===== src/rtl/alu_seq.sv =====
`default_nettype none
// ============================================================================
// Module      : alu_seq
// Description : Multi-cycle execute unit fed by ALU control. It computes
//               R-type, I-type and branch results plus the branch-taken flag.
//               Requests and results use valid/ready handshakes. Shifts run
//               one bit per cycle. All other ops finish in one cycle.
//
// Ports       : clk        - rising-edge clock
//               rst_n      - asynchronous active-low reset
//               in_valid   - operation request
//               in_ready   - unit can accept a request (IDLE only)
//               in_a       - operand A (rs1)
//               in_b       - operand B (rs2/imm), shamt = in_b[SHW-1:0]
//               in_ctl     - {branch-invert, op[3:0]}
//               out_valid  - result available (DONE)
//               out_ready  - consumer takes the result
//               out_result - operation result
//               out_zero   - out_result == 0
//               out_taken  - branch condition, out_zero ^ ctl[4]
//
// Config      : ALU_SEQ_FAST_SHIFT_EN - when defined, a barrel shifter
//               replaces the SHIFT state and every op takes one cycle.
//
// Revision    : 1.0 - initial release
// ============================================================================
module alu_seq #(
    parameter int XLEN = 32,
    parameter int SHW  = $clog2(XLEN)
) (
    input  logic            clk,
    input  logic            rst_n,
    input  logic            in_valid,
    output logic            in_ready,
    input  logic [XLEN-1:0] in_a,
    input  logic [XLEN-1:0] in_b,
    input  logic [4:0]      in_ctl,
    output logic            out_valid,
    input  logic            out_ready,
    output logic [XLEN-1:0] out_result,
    output logic            out_zero,
    output logic            out_taken
);

    localparam logic [3:0] c_op_add  = 4'd0;
    localparam logic [3:0] c_op_sub  = 4'd8;
    localparam logic [3:0] c_op_sll  = 4'd1;
    localparam logic [3:0] c_op_slt  = 4'd2;
    localparam logic [3:0] c_op_sltu = 4'd3;
    localparam logic [3:0] c_op_xor  = 4'd4;
    localparam logic [3:0] c_op_srl  = 4'd5;
    localparam logic [3:0] c_op_sra  = 4'd13;
    localparam logic [3:0] c_op_or   = 4'd6;
    localparam logic [3:0] c_op_and  = 4'd7;

`ifdef ALU_SEQ_FAST_SHIFT_EN
    typedef enum logic [1:0] {
        S_IDLE = 2'd0,
        S_DONE = 2'd2
    } state_t;
`else
    typedef enum logic [1:0] {
        S_IDLE  = 2'd0,
        S_SHIFT = 2'd1,
        S_DONE  = 2'd2
    } state_t;
`endif

    state_t            r_state;
    state_t            w_next_state;
    logic [XLEN-1:0]   r_result;
    logic              r_zero;
    logic              r_taken;
    logic [XLEN-1:0]   w_alu;
    logic [SHW-1:0]    w_shamt;
    logic              w_lt_s;
    logic              w_lt_u;

    assign w_shamt = in_b[SHW-1:0];
    assign w_lt_s  = $signed(in_a) < $signed(in_b);
    assign w_lt_u  = in_a < in_b;

`ifndef ALU_SEQ_FAST_SHIFT_EN
    logic [XLEN-1:0]   r_work;
    logic [SHW-1:0]    r_cnt;
    logic [4:0]        r_ctl;
    logic [XLEN-1:0]   w_shifted;
    logic              w_is_shift;

    assign w_is_shift = (in_ctl[3:0] == c_op_sll) ||
                        (in_ctl[3:0] == c_op_srl) ||
                        (in_ctl[3:0] == c_op_sra);

    // One-bit step of the iterative shifter; op[3] separates sra from srl.
    always_comb begin
        w_shifted = {1'b0, r_work[XLEN-1:1]};
        if (r_ctl[3:0] == c_op_sll) begin
            w_shifted = {r_work[XLEN-2:0], 1'b0};
        end else if (r_ctl[3]) begin
            w_shifted = {r_work[XLEN-1], r_work[XLEN-1:1]};
        end
    end
`endif

    // Single-cycle result. In the iterative build a shift reaching this path
    // has shamt 0, so its result is operand A unchanged.
    always_comb begin
        w_alu = '0;
        case (in_ctl[3:0])
            c_op_add:  w_alu = in_a + in_b;
            c_op_sub:  w_alu = in_a - in_b;
            c_op_slt:  w_alu = {{(XLEN-1){1'b0}}, w_lt_s};
            c_op_sltu: w_alu = {{(XLEN-1){1'b0}}, w_lt_u};
            c_op_xor:  w_alu = in_a ^ in_b;
            c_op_or:   w_alu = in_a | in_b;
            c_op_and:  w_alu = in_a & in_b;
`ifdef ALU_SEQ_FAST_SHIFT_EN
            c_op_sll:  w_alu = in_a << w_shamt;
            c_op_srl:  w_alu = in_a >> w_shamt;
            c_op_sra:  w_alu = $unsigned($signed(in_a) >>> w_shamt);
`else
            c_op_sll:  w_alu = in_a;
            c_op_srl:  w_alu = in_a;
            c_op_sra:  w_alu = in_a;
`endif
            default:   w_alu = '0;
        endcase
    end

    // State register
    always_ff @(posedge clk or negedge rst_n) begin
        if (!rst_n) begin
            r_state <= S_IDLE;
        end else begin
            r_state <= w_next_state;
        end
    end

    // Next-state logic
    always_comb begin
        w_next_state = r_state;
        case (r_state)
            S_IDLE: begin
                if (in_valid) begin
`ifdef ALU_SEQ_FAST_SHIFT_EN
                    w_next_state = S_DONE;
`else
                    if (w_is_shift && (w_shamt != '0)) begin
                        w_next_state = S_SHIFT;
                    end else begin
                        w_next_state = S_DONE;
                    end
`endif
                end
            end
`ifndef ALU_SEQ_FAST_SHIFT_EN
            S_SHIFT: begin
                if (r_cnt == SHW'(1)) begin
                    w_next_state = S_DONE;
                end
            end
`endif
            S_DONE: begin
                if (out_ready) begin
                    w_next_state = S_IDLE;
                end
            end
            default: w_next_state = S_IDLE;
        endcase
    end

    // Datapath. Results are captured on the same edge that enters DONE so
    // out_zero/out_taken rise together with out_valid.
    always_ff @(posedge clk or negedge rst_n) begin
        if (!rst_n) begin
            r_result <= '0;
            r_zero   <= 1'b1;
            r_taken  <= 1'b0;
`ifndef ALU_SEQ_FAST_SHIFT_EN
            r_work   <= '0;
            r_cnt    <= '0;
            r_ctl    <= '0;
`endif
        end else begin
            if ((r_state == S_IDLE) && in_valid) begin
`ifndef ALU_SEQ_FAST_SHIFT_EN
                r_work <= in_a;
                r_cnt  <= w_shamt;
                r_ctl  <= in_ctl;
`endif
                if (w_next_state == S_DONE) begin
                    r_result <= w_alu;
                    r_zero   <= (w_alu == '0);
                    r_taken  <= (w_alu == '0) ^ in_ctl[4];
                end
            end
`ifndef ALU_SEQ_FAST_SHIFT_EN
            if (r_state == S_SHIFT) begin
                r_work <= w_shifted;
                r_cnt  <= r_cnt - SHW'(1);
                // Final shift: publish the shifted value directly.
                if (r_cnt == SHW'(1)) begin
                    r_result <= w_shifted;
                    r_zero   <= (w_shifted == '0);
                    r_taken  <= (w_shifted == '0) ^ r_ctl[4];
                end
            end
`endif
        end
    end

    assign in_ready   = (r_state == S_IDLE);
    assign out_valid  = (r_state == S_DONE);
    assign out_result = r_result;
    assign out_zero   = r_zero;
    assign out_taken  = r_taken;

endmodule
`default_nettype wire

===== config.mk =====
export PLATFORM = asap7
export DESIGN_NAME = alu_seq
export DESIGN_NICKNAME = d
export VERILOG_FILES = /design/src/rtl/alu_seq.sv
export SDC_FILE = /design/constraint.sdc
export NUM_CORES = 1
export LEC_CHECK = 0
export BUFFER_PORTS_ARGS = -buffer_cell BUFx2_ASAP7_75t_R
export CORE_ASPECT_RATIO = 0.75
export CORE_UTILIZATION = 50
export CORNER = TC
export DETAILED_ROUTE_END_ITERATION = 10
export GPL_ROUTABILITY_DRIVEN = 0
export PLACE_DENSITY = 0.69
export SKIP_LAST_GASP = 1
export SLEW_MARGIN = 40
export SYNTH_ARGS = -nofsm -noshare
export SYNTH_HDL_FRONTEND = slang
export SYNTH_SLANG_ARGS = --single-unit

===== constraint.sdc =====
# times in ps, capacitances in fF
create_clock -name clk -period 790 [get_ports clk]
set_input_delay 39.5 -clock clk [delete_from_list [all_inputs] [get_ports clk]]
set_output_delay 39.5 -clock clk [all_outputs]
set_load 2 [all_outputs]

==> impl_metrics.ini, run 1 <==
[die]
floorplan.initialDensity = 0.511
horizontal_extent_of_the_die_um = 23.3
ioPinCount = 109
core.rowCount = 58
coreArea_sq_um = 333
die_area_sq_um = 419
die_y_um = 18.0

[critical_path]
delay_of_the_slowest_critical_path_stage_ps = 59
timing.critical_path.cells = BUFx2, INVx1, AND3x1, BUFx6f, BUFx6f, BUFx3, AO221x1, AND2x2, OR4x1, OA22x2, NOR2x1, AND5x1, AND5x1, AND4x2, AND3x1, OA22x2
crit_required_ps = 828
reg2reg_setup_slack_ps = 287
cp-end-kind = register
critical-path-slowest-cell = INVx1_ASAP7_75t_R
critical_path.top_delay_family = simple AND/OR/NAND/NOR gates
worst-endpoint-arrival_ps = 603
start_kind = input pin
kind_of_critical_path = input pin to register
crit_buf_inv = 5
r2r_cells = 15
crit_path_depth = 16
critical_path_peak_fanout = 32

[final_layout]
layout-drive-gt1-share = 0.383
filler_cells_inserted = 1888
final_common_cell = AO21x1_ASAP7_75t_R
antenna_cells_inserted = 0
final_cell_mix = 150 x AO21x1_ASAP7_75t_R, 142 x AND2x2_ASAP7_75t_R, 136 x INVx1_ASAP7_75t_R
fin_nets = 1646
area_delta_synth_final_pct = 6.15

[routing]
via_per_inst = 9.12
routed_wirelength_mm = 5.16
firstDrtPassIters = 6
remaining_drc_errors = 0
m3WireLength_mm = 2.36
detailroute.via_count = 15400
drt_iter0_markers = 597
wl_per_cell_um = 3.05
final_antenna_net_count = 0
wirelength_m2_mm = 1.90
detailroute.wirelength.m4_um = 790

[synthesis]
synth_seq_cells = 78
ys_warn_count = 1
synth.top_cell.area_share = 0.174
post_synth.cell_area_avg_sq_um = 0.116
count_of_cell_types_in_the_netlist = 54
netlist_area_sq_um = 170
synth_largest_area_cell = DFFASRHQNx1_ASAP7_75t_R
synthCells = 1462
share_of_the_yosys_chip_area_belonging_to_registers = 0.174
dominant_cells_by_area_after_synthesis = DFFASRHQNx1_ASAP7_75t_R 17%, AO21x1_ASAP7_75t_R 7.8%, AND2x2_ASAP7_75t_R 7.3%
synthFlopType = DFFASRHQNx1_ASAP7_75t_R
async_set_or_reset_flop_fraction_in_the_synthesized_netlist = 1.00

[clocking]
cts_root_buffer = BUFx8_ASAP7_75t_R
clkLatencyLatePin_ps = 56
htreeDepth = 3
ctsLongestPathBuffers = 2
clock_tree_from_tritoncts = built
cts.repair.resized = 0
ctsHoldBuffers = 2
cts.reportedPaths.clkPinSlew_ps = 16
post_cts_repair_setup_buffers = 0
cts_bufs_inserted = 9
cts.sink_count = 78

[pwr]
static-leakage-power_nw = 131
max-vdd-ir-drop_v = 0.00300
power_density_nw_per_um2 = 5090

[timing]
rsz0062_at_grt = no
hold_violations = 0
drv_slew = 0
fmaxAchievable_mhz = 1770
worst_slew_pin_slew_ps = 164
finalSetupViolCount = 0
fin_ws_ps = 225
worst_relative_slew_slack = 0.489
final_period_minus_worst_setup_slack_ps = 565
setup_total_negative_slack_ps = 0
finalClockSkew_ps = 2.96
timing.final.crit_share = 0.716

[run]
maxCapViolations = 0

[hold_path]
holdPathStages = 3
hp-class = input pin to register

[grt]
globalRouteTotalUtil = 0.146
grt_pass1_wl_mm = 7.56
grt_pass1_vias = 12900
globalRouteOverflowTotal = 0
grt_start_max_net_pins = 48

[place]
hpwlAfterDp_mm = 4.02
portBuffers = 108
preCtsSetupSlack_ps = 186

[outcome]
run_status = complete, no violations
-- power breakdown --
group          switching, mW  internal [mW]
Clock                 0.0431         0.0510
Sequential            0.0491          0.202
Combinational          0.309          0.265
Total                  0.401          0.519
-- final timing paths --
kind,startpoint,endpoint
max in group asynchronous,rst_n,out_zero$_DFF_PN1_
min in group asynchronous,rst_n,r_work[30]$_DFFE_PN0P_
worst min register to register,out_result[11]$_DFF_PN0_,out_result[11]$_DFF_PN0_
worst max register to register,r_ctl[0]$_DFFE_PN0P_,out_taken$_DFF_PN0_
worst max-delay path,in_ctl[0],out_zero$_DFF_PN1_
worst min-delay path,out_ready,r_state[1]$_DFF_PN0_
-- cell usage after synthesis, types with 29 or more instances --
cell / instances
AO21x1_ASAP7_75t_R: 151
AND2x2_ASAP7_75t_R: 142
INVx1_ASAP7_75t_R: 136
NAND2x1_ASAP7_75t_R: 94
BUFx2_ASAP7_75t_R: 79
OA211x2_ASAP7_75t_R: 79
DFFASRHQNx1_ASAP7_75t_R: 78
NOR2x1_ASAP7_75t_R: 67
AOI21x1_ASAP7_75t_R: 53
AO221x1_ASAP7_75t_R: 50
OA21x2_ASAP7_75t_R: 49
MAJx2_ASAP7_75t_R: 48
OR3x1_ASAP7_75t_R: 47
AND3x1_ASAP7_75t_R: 44
XOR2x2_ASAP7_75t_R: 36
OR2x2_ASAP7_75t_R: 29
-- registers in the layout, summed over array words and instances, names as in the netlist --
signal,count
r_work,32
out_result,32
out_zero,1
r_state,2
out_taken,1
r_cnt,5
r_ctl,5
-- logic make-up (layout without fill, tap and decap cells) --
group / count (synthesis) / count (layout) / share of synthesized area
compound gates: 513 / 513 / 0.359
simple gates: 503 / 503 / 0.270
buf+inv: 247 / 284 / 0.0907
flops: 78 / 78 / 0.174
xor+xnor: 69 / 69 / 0.0655
fa+ha+maj: 51 / 51 / 0.0403
other cells: 1 / 78 / 0.000257
-- stage by stage --
step           power [mW]  cell area, sq um  utilization  hold WS, ps  cells
5_1_grt             0.949               181        0.542         5.11   1692
2_1_floorplan       0.713               174            -         12.8   1539
4_1_cts             0.911               180        0.540         5.93   1688
3_3_place_gp        0.807               176        0.528         68.3   1660
6_report            0.920               181        0.542         8.38   1692
3_5_place_dp        0.816               178        0.533         43.2   1670
-- final cells by class --
class	count	area, sq um	area share
clock inverter	3	0.219	0.00121
timing repair buffer	132	10.9	0.0604
sequential	78	29.6	0.164
tie	78	3.41	0.0189
tap	116	3.38	0.0187
inverter	136	5.95	0.0329
multi-input combinational	1136	125	0.693
clock buffer	13	2.07	0.0115
-- worst reg2reg max path: stages, from the launching register on --
cell,delay [ps]
DFFASRHQNx1_ASAP7_75t_R,62
INVx1_ASAP7_75t_R,17
AND4x1_ASAP7_75t_R,57
BUFx6f_ASAP7_75t_R,32
BUFx6f_ASAP7_75t_R,22
BUFx4f_ASAP7_75t_R,26
AND2x2_ASAP7_75t_R,25
AO21x1_ASAP7_75t_R,29
NAND2x1_ASAP7_75t_R,13
OR4x1_ASAP7_75t_R,42
OR3x1_ASAP7_75t_R,33
INVx1_ASAP7_75t_R,12
AND4x2_ASAP7_75t_R,41
XOR2x2_ASAP7_75t_R,30
AOI22x1_ASAP7_75t_R,15
OA211x2_ASAP7_75t_R,30
-- layer usage --
layer	share of wire	vias up	GRT usage
M7	0	-	0
M2	0.37	8497	0.376
M6	0	0	0
M3	0.46	1410	0.278
M1	-	5412	-
M5	0.020	0	0.0206
M4	0.15	119	0.0370
No activity file was read; power rests on OpenSTA's default activity.
==> run 2, diff against run 1 <==
==> constraint.sdc (replaced) <==
# times in ps, capacitances in fF
create_clock -name clk -period 550 [get_ports clk]
set_input_delay 27.5 -clock clk [delete_from_list [all_inputs] [get_ports clk]]
set_output_delay 27.5 -clock clk [all_outputs]
set_load 2 [all_outputs]
==> impl_metrics.ini, run 2 (synthesis results as in run 1) <==
[outcome]
run_status = complete, no violations

[critical_path]
crit_buf_inv = 3
critical-path-slowest-cell = AND4x1_ASAP7_75t_R
timing.critical_path.cells = INVx1, AND4x1, BUFx3, AND2x2, AOI21x1, OR4x1, OR5x1, INVx1, AND4x2, XOR2x2, AOI22x1, OA211x2
start_kind = register
reg2reg_setup_slack_ps = 64
worst-endpoint-arrival_ps = 524
crit_required_ps = 588
cp-end-kind = register
critical_path.top_delay_family = simple AND/OR/NAND/NOR gates
cp_common_cell = INVx1_ASAP7_75t_R
kind_of_critical_path = register to register
delay_of_the_slowest_critical_path_stage_ps = 71
critical_path_peak_fanout = 16

[clocking]
clkLatencyLatePin_ps = 57
cts.repair.resized = 0
cts_root_buffer = BUFx8_ASAP7_75t_R
ctsLongestPathBuffers = 2
ctsHoldBuffers = 3
cts_bufs_inserted = 9
clock_tree_from_tritoncts = built
cts.sink_count = 78
cts.reportedPaths.clkPinSlew_ps = 18
post_cts_repair_setup_buffers = 0
htreeDepth = 3

[final_layout]
area_delta_synth_final_pct = 6.94
final_common_cell = AO21x1_ASAP7_75t_R
fin_nets = 1660
layout-drive-gt1-share = 0.387
antenna_cells_inserted = 0
final_cell_mix = 151 x AO21x1_ASAP7_75t_R, 142 x AND2x2_ASAP7_75t_R, 136 x INVx1_ASAP7_75t_R
fin_cells = 1706

[routing]
detailroute.via_count = 15500
drt_iter0_markers = 448
remaining_drc_errors = 0
wl_per_cell_um = 3.02
routed_wirelength_mm = 5.16
final_antenna_net_count = 0
firstDrtPassIters = 6
via_per_inst = 9.06

[pwr]
switchingPower_mw = 0.578
max-vdd-ir-drop_v = 0.00423
pwr-share-seq = 0.270
total_power_consumption_of_the_routed_design_mw = 1.34
power_density_nw_per_um2 = 7360
share_clk_of_total_power = 0.114
static-leakage-power_nw = 132
switching_part_of_the_total = 0.432
cell_internal_pwr_mw = 0.761
combPwrFrac = 0.616

[place]
hpwlAfterDp_mm = 4.06
dpl.cell_count = 1683
portBuffers = 108

[timing]
fmaxAchievable_mhz = 2060
rsz0062_at_grt = no
worst_relative_slew_slack = 0.438
drv_slew = 0
worst_slew_pin_slew_ps = 180
finalClockSkew_ps = 3.97
final_period_minus_worst_setup_slack_ps = 486
finalSetupViolCount = 0
setup_total_negative_slack_ps = 0
hold_violations = 0
timing.final.crit_share = 0.884

[grt]
grt_pass1_wl_mm = 7.57
grt_start_max_net_pins = 53
grt_pass1_vias = 13100
globalRouteTotalUtil = 0.146
globalRouteOverflowTotal = 0

[run]
maxCapViolations = 0

[hold_path]
hp-class = input pin to async pin

[die]
coreArea_sq_um = 333
die_y_um = 18.0
floorplan.initialDensity = 0.511
core.rowCount = 58
horizontal_extent_of_the_die_um = 23.3
ioPinCount = 109
die_area_sq_um = 419
## run 2: cell types whose count changed in the layout (fill, tap and decap cells not counted), sizes merged
| cell | change |
|---|---|
| BUF | +14 |
## run 2: power groups by stage
stage / clock network [mW] / registers (mW) / logic (mW)
floorplan: 0 / 0.352 / 0.672
global placement: 0 / 0.363 / 0.803
detailed placement: 0 / 0.364 / 0.808
CTS: 0.153 / 0.361 / 0.811
global route: 0.159 / 0.366 / 0.855
finish: 0.153 / 0.362 / 0.825
## run 2: final timing paths
| kind | startpoint | endpoint | cells after the start |
|---|---|---|---|
| worst max register to register | r_ctl[0]$_DFFE_PN0P_ | out_taken$_DFF_PN0_ | 12 |
| worst min register to register | out_result[11]$_DFF_PN0_ | out_result[11]$_DFF_PN0_ | 2 |
| worst max-delay path | r_ctl[0]$_DFFE_PN0P_ | out_taken$_DFF_PN0_ | 12 |
| worst min-delay path | rst_n | out_result[31]$_DFF_PN0_ | 2 |
| min in group clk | in_a[31] | r_work[31]$_DFFE_PN0P_ | 2 |
| max in group asynchronous | rst_n | out_result[5]$_DFF_PN0_ | 5 |
## run 2: per-layer routing
layer  vias up  wire, um  GRT usage  part of all wire
M1        5439         -          -                 -
M2        8414      1810      0.362              0.35
M3        1478      2350      0.277              0.46
M4         120       880     0.0534              0.17
M5           2       119     0.0228             0.023
M6           0         0          0                 0
M7           -         0          0                 0
## run 2: cell type report
cell class              instances  area, sq um
flip-flops and latches         78         29.6
well taps                     116         3.38
multi-input cells            1136          125
fillers                      1852          151
clock buffers                  13         2.39
inverters                     136         5.95
tie cells                      78         3.41
repair buffers                146         11.9
clock inverters                 3        0.248
## run 2: worst reg2reg max path, stage delays in order (launching register included)
cell,delay [ps]
DFFASRHQNx1_ASAP7_75t_R,61
INVx1_ASAP7_75t_R,17
AND4x1_ASAP7_75t_R,71
BUFx3_ASAP7_75t_R,53
AND2x2_ASAP7_75t_R,34
AOI21x1_ASAP7_75t_R,14
OR4x1_ASAP7_75t_R,41
OR5x1_ASAP7_75t_R,49
INVx1_ASAP7_75t_R,11
AND4x2_ASAP7_75t_R,40
XOR2x2_ASAP7_75t_R,31
AOI22x1_ASAP7_75t_R,16
OA211x2_ASAP7_75t_R,30
## run 2: stage by stage
stage	utilization	setup slack (ps)	hold slack, ps	cell area [sq um]
2_1_floorplan	-	72.0	0.832	174
3_3_place_gp	0.535	44.0	52.0	178
3_5_place_dp	0.535	38.9	52.7	178
4_1_cts	0.543	70.2	5.70	181
5_1_grt	0.546	54.5	4.80	182
6_report	0.546	63.9	2.13	182
==> run 3, diff against run 2 <==
--- a/config.mk
+++ b/config.mk
@@ -5,10 +5,12 @@
 export SDC_FILE = /design/constraint.sdc
 export NUM_CORES = 1
 export LEC_CHECK = 0
+export ABC_AREA = 1
 export BUFFER_PORTS_ARGS = -buffer_cell BUFx2_ASAP7_75t_R
 export CORE_ASPECT_RATIO = 0.75
 export CORE_UTILIZATION = 50
 export CORNER = TC
+export CTS_CLUSTER_SIZE = 20
 export DETAILED_ROUTE_END_ITERATION = 10
 export GPL_ROUTABILITY_DRIVEN = 0
 export PLACE_DENSITY = 0.69
==> impl_metrics.ini, run 3 <==
[timing]
fin_ws_ps = 98.8
rsz0062_at_grt = no
worst_relative_slew_slack = 0.416
fmaxAchievable_mhz = 2220
finalClockSkew_ps = 3.25
finalSetupViolCount = 0
hold_violations = 0
timing.final.crit_share = 0.820
worst_hold_margin_ps = 2.53
drv_slew = 0
setup_total_negative_slack_ps = 0
final_period_minus_worst_setup_slack_ps = 451
worst_slew_pin_slew_ps = 187

[critical_path]
start_kind = register
delay_of_the_slowest_critical_path_stage_ps = 78
cp-end-kind = register
crit_buf_inv = 2
critical_path.top_delay_family = simple AND/OR/NAND/NOR gates
cp_common_cell = NAND2x1_ASAP7_75t_R
kind_of_critical_path = register to register
worst-endpoint-arrival_ps = 488
critical-path-slowest-cell = DFFASRHQNx1_ASAP7_75t_R
crit_required_ps = 587
timing.critical_path.cells = NAND2x1, INVx1, NAND2x1, BUFx6f, NOR2x1, AO21x1, OR4x1, OR5x1, NOR2x1, NAND2x1, AO21x1, AOI21x1
critical_path_peak_fanout = 60

[grt]
grt_start_max_net_pins = 61
globalRouteTotalUtil = 0.137
globalRouteOverflowTotal = 0
grt_pass1_vias = 13400
grt_pass1_wl_mm = 7.56

[routing]
wl_per_cell_um = 2.61
routed_wirelength_mm = 5.08
drt_iter0_markers = 268
via_per_inst = 7.96
final_antenna_net_count = 0
detailroute.via_count = 15500
firstDrtPassIters = 4
remaining_drc_errors = 0

[clocking]
cts.sink_count = 78
clkLatencyLatePin_ps = 56
clock_tree_from_tritoncts = built
cts.reportedPaths.clkPinSlew_ps = 16
post_cts_repair_setup_buffers = 0
cts_bufs_inserted = 9
ctsHoldBuffers = 2
htreeDepth = 3
cts.repair.resized = 0
cts_root_buffer = BUFx8_ASAP7_75t_R
ctsLongestPathBuffers = 2

[place]
hpwlAfterDp_mm = 4.27
preCtsSetupSlack_ps = 81.5
portBuffers = 108
dpl.cell_count = 1929

[synthesis]
synth_largest_area_cell = DFFASRHQNx1_ASAP7_75t_R
async_set_or_reset_flop_fraction_in_the_synthesized_netlist = 1.00
post_synth.cell_area_avg_sq_um = 0.107
yosysMostFrequentCell = INVx1_ASAP7_75t_R
synth.top_cell.area_share = 0.163
netlist_area_sq_um = 181
share_of_the_yosys_chip_area_belonging_to_registers = 0.163
synthFlopType = DFFASRHQNx1_ASAP7_75t_R
synth_seq_cells = 78
netlist_top_cells_count = 284 x INVx1_ASAP7_75t_R, 215 x NAND2x1_ASAP7_75t_R, 215 x NOR2x1_ASAP7_75t_R
dominant_cells_by_area_after_synthesis = DFFASRHQNx1_ASAP7_75t_R 16%, AOI21x1_ASAP7_75t_R 12%, NAND2x1_ASAP7_75t_R 10%
synthCells = 1685
count_of_cell_types_in_the_netlist = 43
ys_warn_count = 1

[final_layout]
filler_cells_inserted = 2039
layout-drive-gt1-share = 0.199
fin_cells = 1945
final_common_cell = INVx1_ASAP7_75t_R
final_cell_mix = 283 x INVx1_ASAP7_75t_R, 215 x NAND2x1_ASAP7_75t_R, 215 x NOR2x1_ASAP7_75t_R
fin_nets = 1897
multiInputGateArea_sq_um = 131
antenna_cells_inserted = 0
sequential_cell_area_sq_um = 29.6
area_delta_synth_final_pct = 6.70

[pwr]
pwr-share-seq = 0.261
cell_internal_pwr_mw = 0.710
static-leakage-power_nw = 133
max-vdd-ir-drop_v = 0.00438
switchingPower_mw = 0.620
switching_part_of_the_total = 0.466
share_clk_of_total_power = 0.106
power_density_nw_per_um2 = 6890
combPwrFrac = 0.633

[die]
die_y_um = 18.5
ioPinCount = 109
core.rowCount = 60
floorplan.initialDensity = 0.510
die_area_sq_um = 443
horizontal_extent_of_the_die_um = 24.0
coreArea_sq_um = 355

[outcome]
run_status = complete, no violations

[hold_path]
hp-class = input pin to register

[run]
maxCapViolations = 0
-- run 3: cell types whose count changed after synthesis, sizes merged, moves of 25 or more --
cell / previous run / this run
AOI21: 53 / 189
NAND2: 94 / 241
AND3: 46 / 11
AND2: 142 / 47
OA211: 79 / 3
BUF: 111 / 78
MAJ: 49 / 6
AO221: 51 / 26
NOR2: 67 / 228
INV: 136 / 299
OAI21: 18 / 123
OR3: 47 / 1
-- run 3: power by group through the flow --
stage / Sequential (mW) / Clock (mW) / Combinational (mW)
floorplan: 0.340 / 0 / 0.696
global placement: 0.349 / 0 / 0.830
detailed placement: 0.350 / 0 / 0.835
CTS: 0.346 / 0.142 / 0.838
global route: 0.350 / 0.148 / 0.880
finish: 0.347 / 0.142 / 0.843
-- run 3: through the flow --
step / cell area, sq um / total power [mW] / utilization
floorplan: 184 / 1.04 / -
global placement: 191 / 1.18 / 0.537
detailed placement: 191 / 1.18 / 0.537
CTS: 193 / 1.33 / 0.544
global route: 193 / 1.38 / 0.544
finish: 193 / 1.33 / 0.544
-- run 3: cell type report --
cell class / instances / share of cell area
tap: 120 / 0.0181
clock buffer: 14 / 0.0123
tie: 78 / 0.0177
timing repair buffer: 127 / 0.0498
sequential: 78 / 0.153
inverter: 299 / 0.0691
multi-input combinational: 1229 / 0.680
-- run 3: cell families (layout without fill, tap and decap cells) --
logic type	Yosys count	count (layout)	share of synthesized area
flops	78	78	0.163
other cells	1	78	0.000242
xor+xnor	54	54	0.0479
fa+ha+maj	8	8	0.00661
simple gates	573	573	0.300
compound gates	594	594	0.371
buf+inv	377	440	0.111
-- run 3: per-layer routing --
layer  vias up  global-route usage  routed length [um]
M1        5702                   -                   -
M2        8430               0.347                1920
M3        1238               0.266                2360
M4         103              0.0331                 703
M5           0              0.0184                  94
M6           0                   0                   0
M7           -                   0                   0
-- run 3: path summary, 6_finish.rpt --
check	cells after the start	start	slack (ps)	to
max	12	r_ctl[3]$_DFFE_PN0P_	99	out_taken$_DFF_PN0_
min	2	in_ctl[0]	3	r_ctl[0]$_DFFE_PN0P_
max reg2reg	12	r_ctl[3]$_DFFE_PN0P_	99	out_taken$_DFF_PN0_
min reg2reg	1	r_work[16]$_DFFE_PN0P_	61	r_work[16]$_DFFE_PN0P_
max in group asynchronous	3	rst_n	398	r_work[0]$_DFFE_PN0P_
min in group asynchronous	2	rst_n	5	out_result[28]$_DFF_PN0_
